===== config.mk =====
export PLATFORM = asap7
export DESIGN_NAME = servisia_mem_ctrl
export DESIGN_NICKNAME = d
export VERILOG_FILES = /design/src/rtl/servisia_mem_ctrl.sv
export SDC_FILE = /design/constraint.sdc
export NUM_CORES = 1
export LEC_CHECK = 0
export BUFFER_PORTS_ARGS = -buffer_cell BUFx2_ASAP7_75t_R
export CAP_MARGIN = 20
export CORE_AREA = 1 1 12.5 12.7
export CORNER = BC
export DETAILED_ROUTE_END_ITERATION = 8
export DIE_AREA = 0 0 13.5 13.7
export PLACE_DENSITY = 0.92
export SYNTH_ARGS = -nofsm -noshare
export SYNTH_HDL_FRONTEND = slang
export SYNTH_SLANG_ARGS = --single-unit

===== constraint.sdc =====
# times in ps, capacitances in fF
create_clock -name clk_i -period 290 [get_ports clk_i]
set_input_delay 58 -clock clk_i [delete_from_list [all_inputs] [get_ports clk_i]]
set_output_delay 58 -clock clk_i [all_outputs]
set_load 2 [all_outputs]

===== src/rtl/servisia_mem_ctrl.sv =====
// servisia_mem_ctrl: arbitrates SERV ibus/dbus onto an 8-bit memory port,
// splitting each 32-bit Wishbone access into four little-endian byte cycles.
module servisia_mem_ctrl #(
  parameter bit ALLOW_FLASH_WRITE = 1'b0
) (
  input  logic        clk_i,
  input  logic        rst_ni,
  input  logic [31:0] ibus_adr_i,
  input  logic        ibus_cyc_i,
  output logic [31:0] ibus_rdt_o,
  output logic        ibus_ack_o,
  input  logic [31:0] dbus_adr_i,
  input  logic [31:0] dbus_dat_i,
  input  logic [3:0]  dbus_sel_i,
  input  logic        dbus_we_i,
  input  logic        dbus_cyc_i,
  output logic [31:0] dbus_rdt_o,
  output logic        dbus_ack_o,
  output logic        mem_read_o,
  output logic        mem_write_o,
  output logic [20:0] mem_addr_o,
  output logic [7:0]  mem_wdata_o,
  input  logic [7:0]  mem_rdata_i
);

  typedef enum logic [1:0] {
    IDLE,
    XFER,
    CAPT,
    ACK
  } state_t;

  state_t      state;
  logic [1:0]  cnt;
  logic [18:0] base;
  logic        we;
  logic [3:0]  sel;
  logic [31:0] wdata;
  logic [31:0] data;
  logic        gnt_d;
  logic        last_d;
  logic        pick_d;
  logic        wr_ok;
  logic        xfer;
  logic        unused;

  assign unused = ^{ibus_adr_i[31:21], ibus_adr_i[1:0],
                    dbus_adr_i[31:21], dbus_adr_i[1:0]};

  // Round-robin on a tie: serve whichever bus did not win last time
  assign pick_d = dbus_cyc_i & (~ibus_cyc_i | ~last_d);

  always_ff @(posedge clk_i or negedge rst_ni) begin
    if (!rst_ni) begin
      state  <= IDLE;
      cnt    <= 2'd0;
      base   <= '0;
      we     <= 1'b0;
      sel    <= 4'd0;
      wdata  <= '0;
      data   <= '0;
      gnt_d  <= 1'b0;
      last_d <= 1'b0;
    end else begin
      unique case (state)
        IDLE: begin
          if (ibus_cyc_i | dbus_cyc_i) begin
            gnt_d  <= pick_d;
            last_d <= pick_d;
            base   <= pick_d ? dbus_adr_i[20:2] : ibus_adr_i[20:2];
            we     <= pick_d & dbus_we_i;
            sel    <= pick_d ? dbus_sel_i : 4'd0;
            wdata  <= pick_d ? dbus_dat_i : 32'd0;
            cnt    <= 2'd0;
            state  <= XFER;
          end
        end
        XFER: begin
          if (!we && cnt != 2'd0)
            data[{cnt - 2'd1, 3'b000} +: 8] <= mem_rdata_i;
          if (cnt == 2'd3)
            state <= we ? ACK : CAPT;
          else
            cnt <= cnt + 2'd1;
        end
        CAPT: begin
          data[31:24] <= mem_rdata_i;
          state       <= ACK;
        end
        ACK: begin
          state <= IDLE;
        end
      endcase
    end
  end

  assign xfer  = (state == XFER);
  assign wr_ok = ALLOW_FLASH_WRITE | base[18];

  assign mem_read_o  = xfer & ~we;
  assign mem_write_o = xfer & we & sel[cnt] & wr_ok;
  assign mem_addr_o  = xfer ? {base, cnt} : 21'd0;
  assign mem_wdata_o = (xfer & we) ? wdata[{cnt, 3'b000} +: 8] : 8'd0;

  assign ibus_ack_o = (state == ACK) & ~gnt_d;
  assign dbus_ack_o = (state == ACK) & gnt_d;
  assign ibus_rdt_o = data;
  assign dbus_rdt_o = data;

endmodule


==> results of run 1 <==
==> worst register-to-register path, stage by stage, from the launching register on <==
cell,delay [ps]
DFFASRHQNx1,45
BUFx3,24
INVx1,16
OR5x1,76
NAND2x1,25
OA21x2,19
==> cell usage after synthesis <==
master / n / area [sq um]
INVx1: 77 / 3.37
NOR2x1: 27 / 2.36
BUFx12f: 4 / 1.05
NAND2x2: 2 / 0.292
NAND2x1: 61 / 5.34
BUFx4f: 1 / 0.117
AO22x1: 37 / 4.86
BUFx3: 5 / 0.437
OR5x1: 3 / 0.350
OA211x2: 20 / 2.33
DFFASRHQNx1: 93 / 35.3
AND2x2: 4 / 0.350
AOI22x1: 19 / 2.77
AOI21x1: 19 / 2.22
AO21x1: 15 / 1.31
OA21x2: 33 / 3.37
BUFx2: 50 / 3.65
BUFx6f: 5 / 0.729
OR3x1: 3 / 0.262
TIEHIx1: 1 / 0.0437
INVx4: 1 / 0.0875
AND3x1: 6 / 0.525
==> registers in the layout, indices dropped and copies added, names as in the netlist <==
signal,flops
we,1
dbus_rdt_o,32
gnt_d,1
base,19
wdata,32
state,2
sel,4
cnt,2
==> path summary, 6_finish.rpt <==
path | from | to | slack, ps | cells past startpoint
max | state[0] | mem_write_o | 17 | 4
min | dbus_dat_i[13] | wdata[13] | 17 | 2
max reg2reg | cnt[1] | dbus_rdt_o[3] | 73 | 5
min reg2reg | base[18] | base[18] | 40 | 1
max in group asynchronous | rst_ni | base[8] | 195 | 2
min in group asynchronous | rst_ni | wdata[22] | 23 | 1
==> cell type report <==
class                           instances  share of cell area
Clock buffer                            9              0.0105
Clock inverter                          5             0.00533
Inverter                               78              0.0396
Multi-Input combinational cell        249               0.301
Sequential cell                        93               0.402
Tap cell                               86              0.0286
Tie cell                               93              0.0464
Timing Repair Buffer                  195               0.166
==> cells by family after synthesis <==
logic type / count (synthesis) / synth area share
other: 1 / 0.000616
and+or+nand+nor: 106 / 0.133
AOI/OAI and AO/OA: 143 / 0.237
DFF: 93 / 0.496
buffers and inverters: 143 / 0.133
==> timing repair <==
| item | 4_1_cts | 5_1_grt |
|---|---|---|
| gates resized for setup | 1 | 0 |
| setup buffers | 0 | 3 |
| endpoints found under the setup margin | 27 | 4 |
| cloned | 0 | 0 |
==> power by group <==
group | leakage (nW) | total (mW) | switching, mW | internal (mW)
registers | 10.8 | 1.02 | 0.177 | 0.841
logic | 26.8 | 1.47 | 0.762 | 0.704
clock network | 1.04 | 0.252 | 0.165 | 0.0868
total | 38.7 | 2.74 | 1.10 | 1.63
==> layer usage <==
layer / vias up / wire length [microns] / track usage
M1: 1925 / - / -
M2: 2718 / 482 / 0.212
M3: 429 / 683 / 0.186
M4: 90 / 219 / 0.0383
M5: 0 / 85 / 0.0465
M6: 0 / 0 / 0
M7: - / 0 / 0
==> metrics.txt, run 1 <==
via/cell ratio 6.39; vias a little over 5000; fin. max-slew vios 0; critical-path cell list INVx2, AND3x1, OA211x2, BUFx2; gr ovfl total 0; TNS Setup 0 ps; GRT Total Usage 0.0975; Area Overhead vs Synth 23.3%; Port Buf Inserts 183; Final HPWL DP about 1100 microns; power per cell area around 31000 nW/um^2; Syn Area/Cell roughly 0.15 sq um; top cell family by delay on the critical path flip-flops; Mapped Area 71.1 sq um; critical path data required time between 200 and 250 ps; crit-path max FO 9; final core utilization 0.659; Worst setup EP type output pin; core box area about 130 sq um; fin nets around 830; skew final between 2 and 3 ps; largest net degree at the start of global routing 61; Chip Width 13.5 microns; commonest non-fill, non-tap cell in the layout BUFx2; cts hold-fix bufs 0; Crit Path Category reg2out; fin area a little under 90 sq um; Num CTS Buffers 9; synth unique cells 22; clock root cell BUFx4; die height 13.7 microns; RD Place Congestion 0.580; Reg area 35.3 sq um; Ports 210; RSZ-0062 raised after global routing false; Final WS setup 16.6 ps; Clk Latency, worst-skew pair 47 ps; initial drt markers ~140; Least-Margin Pin Slew 144 ps; commonest cells after routing, fill and taps aside 183 x BUFx2, 93 x DFFASRHQNx1, 93 x TIEHIx1, 76 x INVx1, 61 x NAND2x1; final period utilization 0.943; LEAKAGE slightly below 40 nW; Max Cap Viol 0; DRT Wirelength 1470 microns; slowest CP cell DFFASRHQNx1; Cells after DPL between 700 and 800; Critical Path AT about 220 ps; vias in the first global route between 4000 and 5000; Routed Antenna Nets 0; WP buf/inv 2; Hold Vio Cnt, Final 0; ANT cells 0; CTS H-tree depth 3; row cnt 43; Final Power 2.74 mW; Reg clk slew, reported paths ~22 ps; Setup Viol. Count Final 0; Final Critical Period ~270 ps; Fin Hold WS 17.5 ps; initial core utilization 0.535; total number of yosys warnings 1; Post-DP Area about 86 sq um; first-pass GRT wire length about 2400 microns; critical path's largest stage delay roughly 58 ps; die area approximately 180 sq um; Wirelength per Cell between 1.5 and 2 microns; worst min-delay path category in2reg; Final Non-Filler Cells approximately 800; Peak Freq roughly 3700 MHz; dpl ws around 49 ps; worst-case vdd ir drop ~8.1 mV; CP Launch Type register; CTS tree done; sequential fraction of the synthesis area 0.496; Mapped Cells between 400 and 500; area occupied by multi-input gates between 20 and 30 sq um; DRC viols 0; Clock Sinks 93; status finished, final reports clean; drt first pass iters 4; slew margin rel. 0.549; Synth Register Bits 93; layout cell share with drive strength beyond 1 0.375; Max Buffers Root-to-Sink 2; filler cell count roughly 660
(Power assumes the default switching activity.)
==> run 2: changes to the inputs <==
--- a/config.mk
+++ b/config.mk
@@ -12,6 +12,7 @@
 export DETAILED_ROUTE_END_ITERATION = 8
 export DIE_AREA = 0 0 13.5 13.7
 export PLACE_DENSITY = 0.92
+export RECOVER_POWER = 50
 export SYNTH_ARGS = -nofsm -noshare
 export SYNTH_HDL_FRONTEND = slang
 export SYNTH_SLANG_ARGS = --single-unit
==> run 2 against run 1 <==
  * Clock power is essentially flat
  * Combinational power is essentially flat
  * First-iteration DRC count grew 13%
  * Final cell count is the same
  * Non-clock buffer count is the same
  * Power is essentially flat
  * Count of clock-buffer cells in the layout is the same
  * Flip-flop and latch count is the same
  * Critical path type unchanged
  * Largest power group unchanged
==> metrics.txt, run 2 (synthesis gave the netlist of run 1 again) <==
initial drt markers 161 (+13%); Final HPWL DP 1140 microns (unchanged); TNS Setup 0 ps (unchanged); Final WS setup 15.5 ps (-1.13 ps); RSZ-0062 raised after global routing false; Setup Viol. Count Final 0 (unchanged); Clock Sinks 93 (unchanged); gr ovfl total 0 (unchanged); Port Buf Inserts 183 (unchanged); fin. max-slew vios 0 (unchanged); Max Buffers Root-to-Sink 2 (unchanged); Hold Vio Cnt, Final 0 (unchanged); Peak Freq 3640 MHz (-0.41%); crit-path max FO 9 (unchanged); Critical Path AT 217 ps (about the same); worst-case vdd ir drop 8.12 mV (+0.41%); Area Overhead vs Synth 22.9%; CTS tree done; via/cell ratio 6.41 (+0.37%); top cell family by delay on the critical path flip-flops; Ports 210 (unchanged); initial core utilization 0.535 (unchanged); CTS H-tree depth 3 (unchanged); CP Launch Type register; Fin Hold WS 17.1 ps (-0.405 ps); dpl ws 49.3 ps (unchanged); slowest CP cell DFFASRHQNx1; Least-Margin Pin Slew 176 ps (+31.1 ps); M2 WL 494 microns (+2.5%); M3 routed WL 683 microns (unchanged); largest net degree at the start of global routing 61 (unchanged); Max Cap Viol 0 (unchanged); vias in the first global route 4954 (unchanged); ANT cells 0 (unchanged); Num CTS Buffers 9 (unchanged); critical-path cell list INVx2, AND3x1, OA211x2, BUFx2; skew final 3.20 ps (+0.464 ps); Wirelength per Cell 1.83 microns (+0.61%); Clk Latency, worst-skew pair 48 ps (about the same); status finished, final reports clean; die height 13.7 microns (unchanged); critical path's largest stage delay 58 ps (about the same); Reg area 35.3 sq um (unchanged); RD Place Congestion 0.580 (unchanged); Worst setup EP type output pin; worst min-delay path category in2reg; LEAKAGE 38.3 nW (-1.0%); core box area 133 sq um (unchanged); final period utilization 0.947 (+0.00389); row cnt 43 (unchanged); DRT Wirelength 1480 microns (+0.61%); commonest cells after routing, fill and taps aside 187 x BUFx2, 93 x DFFASRHQNx1, 93 x TIEHIx1, 77 x INVx1, 61 x NAND2x1; filler cell count 663 (+0.76%); Final Critical Period 275 ps (+1.13 ps); slew margin rel. 0.452 (-0.0973); Reg clk slew, reported paths 22 ps (about the same); Routed Antenna Nets 0 (unchanged); drt first pass iters 4 (unchanged); clock root cell BUFx4; area occupied by multi-input gates 26.3 sq um (unchanged); Crit Path Category reg2out; power per cell area 31300 nW/um^2 (+0.35%); DRC viols 0 (unchanged); WP buf/inv 2 (unchanged); cts hold-fix bufs 0 (unchanged); fin nets 832 (unchanged); vias 5181 (+0.37%); commonest non-fill, non-tap cell in the layout BUFx2; M4 routed WL 211 microns (-3.7%); critical path data required time 232 ps (about the same); first-pass GRT wire length 2350 microns (unchanged); GRT Total Usage 0.0975 (unchanged); die area 185 sq um (unchanged); Chip Width 13.5 microns (unchanged); layout cell share with drive strength beyond 1 0.374 (-0.00139)
==> run 2: layout make-up <==
cell class	count	share of cell area
Sequential cell	93	0.404
Multi-Input combinational cell	249	0.302
Timing Repair Buffer	195	0.164
Tie cell	93	0.0466
Inverter	78	0.0392
Tap cell	86	0.0287
Clock buffer	9	0.0105
Clock inverter	5	0.00534
==> run 2: path summary, 6_finish.rpt <==
kind	slack (ps)	startpoint	cells past startpoint	end
worst min-delay path	17	dbus_dat_i[13]	2	wdata[13]
worst min register to register	40	base[18]	1	base[18]
worst max register to register	25	state[0]	6	cnt[0]
worst max-delay path	15	state[0]	4	mem_write_o
max in group asynchronous	172	rst_ni	2	base[8]
min in group asynchronous	21	rst_ni	1	wdata[14]
==> run 2: repair_timing <==
action	4_1_cts	5_1_grt
gates cloned	0	0
setup endpoints to repair	27	4
resized for setup	1	0
setup buffers	0	3
==> run 2: routing by layer <==
layer  GRT usage  part of all wire
M5        0.0465             0.060
M6             0                 0
M3         0.186              0.46
M7             0                 0
M4        0.0383              0.14
M2         0.212              0.33
==> run 2: where the power goes <==
part	leakage, nW	switching, mW	internal (mW)
Combinational	26.4	0.760	0.706
Clock	1.04	0.165	0.0868
Sequential	10.8	0.177	0.841
==> run 2: stage by stage <==
| step | util | total power, mW | cell area (sq um) | instances |
|---|---|---|---|---|
| 2_1_floorplan | - | 2.22 | 75.1 | 578 |
| 3_3_place_gp | 0.647 | 2.46 | 85.9 | 791 |
| 3_5_place_dp | 0.647 | 2.48 | 85.9 | 791 |
| 4_1_cts | 0.657 | 2.73 | 87.3 | 805 |
| 5_1_grt | 0.657 | 2.83 | 87.3 | 808 |
| 6_report | 0.657 | 2.74 | 87.3 | 808 |
==> run 2: worst reg2reg max path, stage by stage, from the launching register on <==
cell and delay [ps]:
DFFASRHQNx1 58, BUFx3 21, NAND2x2 8, AO21x2 21, BUFx2 70, OA211x2 67
AO21x1 17
==> run 3: changes to the inputs <==
--- a/config.mk
+++ b/config.mk
@@ -11,7 +11,7 @@
 export CORNER = BC
 export DETAILED_ROUTE_END_ITERATION = 8
 export DIE_AREA = 0 0 13.5 13.7
-export PLACE_DENSITY = 0.92
+export PLACE_DENSITY_LB_ADDON = 0.1
 export RECOVER_POWER = 50
 export SYNTH_ARGS = -nofsm -noshare
 export SYNTH_HDL_FRONTEND = slang
==> run 3 against run 2 <==
  * Worst hold slack gained 0.95 ps
  * Wire length fell by 0.27%
  * Highest routed layer unchanged
  * Critical endpoint unchanged
  * Via count decreased by 0.37%
  * Critical path type unchanged
  * Clock power up 8.7%
==> metrics.txt, run 3 (synthesis gave the netlist of run 1 again) <==
status finished, final reports clean; RSZ-0062 raised after global routing false; fin. max-slew vios 0 (unchanged); Critical Path AT 213 ps (-3 ps); Peak Freq 3680 MHz (+1.1%); final period utilization 0.936 (-0.0106); hold path start dbus_dat_i[11]; commonest non-fill, non-tap cell in the layout BUFx2; fin nets 838 (+0.72%); first-pass GRT wire length 2350 microns (about the same); drt first pass iters 4 (unchanged); Post-DP Area 86.1 sq um (+0.17%); CP Launch Type register; LEAKAGE 39.1 nW (+2.3%); worst r2r src state[1]; CTS tree done; M4 routed WL 188 microns (-11%); CTS H-tree depth 3 (unchanged); reg-to-reg slack, setup 46 ps (+20 ps); via/cell ratio 6.33 (-1.2%); skew final 2.73 ps (-0.468 ps); Setup Viol. Count Final 0 (unchanged); worst-case vdd ir drop 9.02 mV (+11%); Crit Path Category reg2out; slew margin rel. 0.615 (+0.163); gr ovfl total 0 (unchanged); Worst setup EP type output pin; Reg clk slew, reported paths 20 ps (-2 ps); Max Buffers Root-to-Sink 2 (unchanged); row cnt 43 (unchanged); Min-Delay Endpoint wdata[11]; crit-path max FO 9 (unchanged); clock root cell BUFx4; initial drt markers 152 (-5.6%); cts hold-fix bufs 0 (unchanged); Least-Margin Pin Slew 123 ps (-52.3 ps); Hold Vio Cnt, Final 0 (unchanged); largest net degree at the start of global routing 39 (-36%); die area 185 sq um (unchanged); Area Overhead vs Synth 24.2%; M2 WL 505 microns (+2.2%); Max Cap Viol 0 (unchanged); RD Place Congestion 0.558 (-3.8%); fin area 88.3 sq um (+1.1%); R2R depth 6 (unchanged); Ports 210 (unchanged); ANT cells 0 (unchanged); die height 13.7 microns (unchanged); vias 5162 (-0.37%); DRT Wirelength 1480 microns (-0.27%); Routed Antenna Nets 0 (unchanged); layout cell share with drive strength beyond 1 0.380 (+0.00601); power per cell area 31400 nW/um^2 (+0.20%); Clk Latency, worst-skew pair 48 ps (about the same); critical path data required time 232 ps (about the same); FF-to-FF End base[14]; M3 routed WL 683 microns (unchanged); commonest cells after routing, fill and taps aside 189 x BUFx2, 93 x DFFASRHQNx1, 93 x TIEHIx1, 75 x INVx1, 62 x NAND2x1; hold depth 2 (unchanged); Port Buf Inserts 183 (unchanged); Wirelength per Cell 1.81 microns (-1.1%); worst min-delay path category in2reg; initial core utilization 0.535 (unchanged); Num CTS Buffers 9 (unchanged); Final HPWL DP 1100 microns (-3.9%); DRC viols 0 (unchanged); Final Critical Period 271 ps (-3.08 ps); Clock Sinks 93 (unchanged); TNS Setup 0 ps (unchanged); core box area 133 sq um (unchanged); GRT Total Usage 0.0981 (+0.000530); vias in the first global route 4981 (+0.55%); Chip Width 13.5 microns (unchanged)
[run 3: cell types whose count changed in the layout (fill, tap and decap cells not counted), sizes merged]
cell / previous run / this run
INV: 83 / 79
BUF: 204 / 215
[run 3: worst max-delay path by stage]
stage | start | end | slack (ps) | depth (start not counted)
detailed placement | state[0] | mem_addr_o[5] | 44 | 4
global route | state[0] | mem_write_o | 11 | 4
CTS | state[0] | mem_write_o | 3 | 4
global placement | state[0] | mem_write_o | 49 | 4
floorplan | cnt[1] | mem_wdata_o[4] | 74 | 5
finish | state[0] | mem_write_o | 19 | 4
[run 3: cell type report]
| class | count | area [sq um] |
|---|---|---|
| Clock buffer | 14 | 1.49 |
| Clock inverter | 1 | 0.0729 |
| Fill cell | 759 | 44.7 |
| Inverter | 78 | 3.48 |
| Multi-Input combinational cell | 249 | 26.3 |
| Sequential cell | 93 | 35.3 |
| Tap cell | 86 | 2.51 |
| Tie cell | 93 | 4.07 |
| Timing Repair Buffer | 201 | 15.1 |
[run 3: timing repair]
action	CTS	global route
setup buffers	4	4
resized for setup	1	1
pin swaps	1	0
setup endpoints to repair	27	7
[run 3: through the flow]
step                      hold WS (ps)   util  setup WS [ps]  power (mW)  std cells
after floorplan                   37.3      -           73.5        2.22        578
after global placement            39.0  0.648           49.0        2.47        792
after detailed placement          39.0  0.648           43.8        2.48        792
after CTS                         18.0  0.663           3.47        2.77        811
after global routing              16.2  0.664           10.8        2.88        815
final                             18.0  0.664           18.6        2.77        815
[run 3: per-layer routing]
| metal | part of all wire | vias to the layer above | track usage |
|---|---|---|---|
| M7 | 0 | - | 0 |
| M6 | 0 | 0 | 0 |
| M5 | 0.066 | 0 | 0.0505 |
| M4 | 0.13 | 101 | 0.0420 |
| M3 | 0.46 | 370 | 0.182 |
| M2 | 0.34 | 2753 | 0.213 |
| M1 | - | 1938 | - |
[run 3: power breakdown]
part | leakage, nW | internal (mW) | switching, mW
sequential | 10.8 | 0.842 | 0.174
clock | 1.17 | 0.120 | 0.154
combinational | 27.2 | 0.723 | 0.758
[run 3: critical path: stages (launching register included)]
cell and delay [ps]:
DFFASRHQNx1 55, INVx2 20, AND3x1 32, OA211x2 40, BUFx2 16
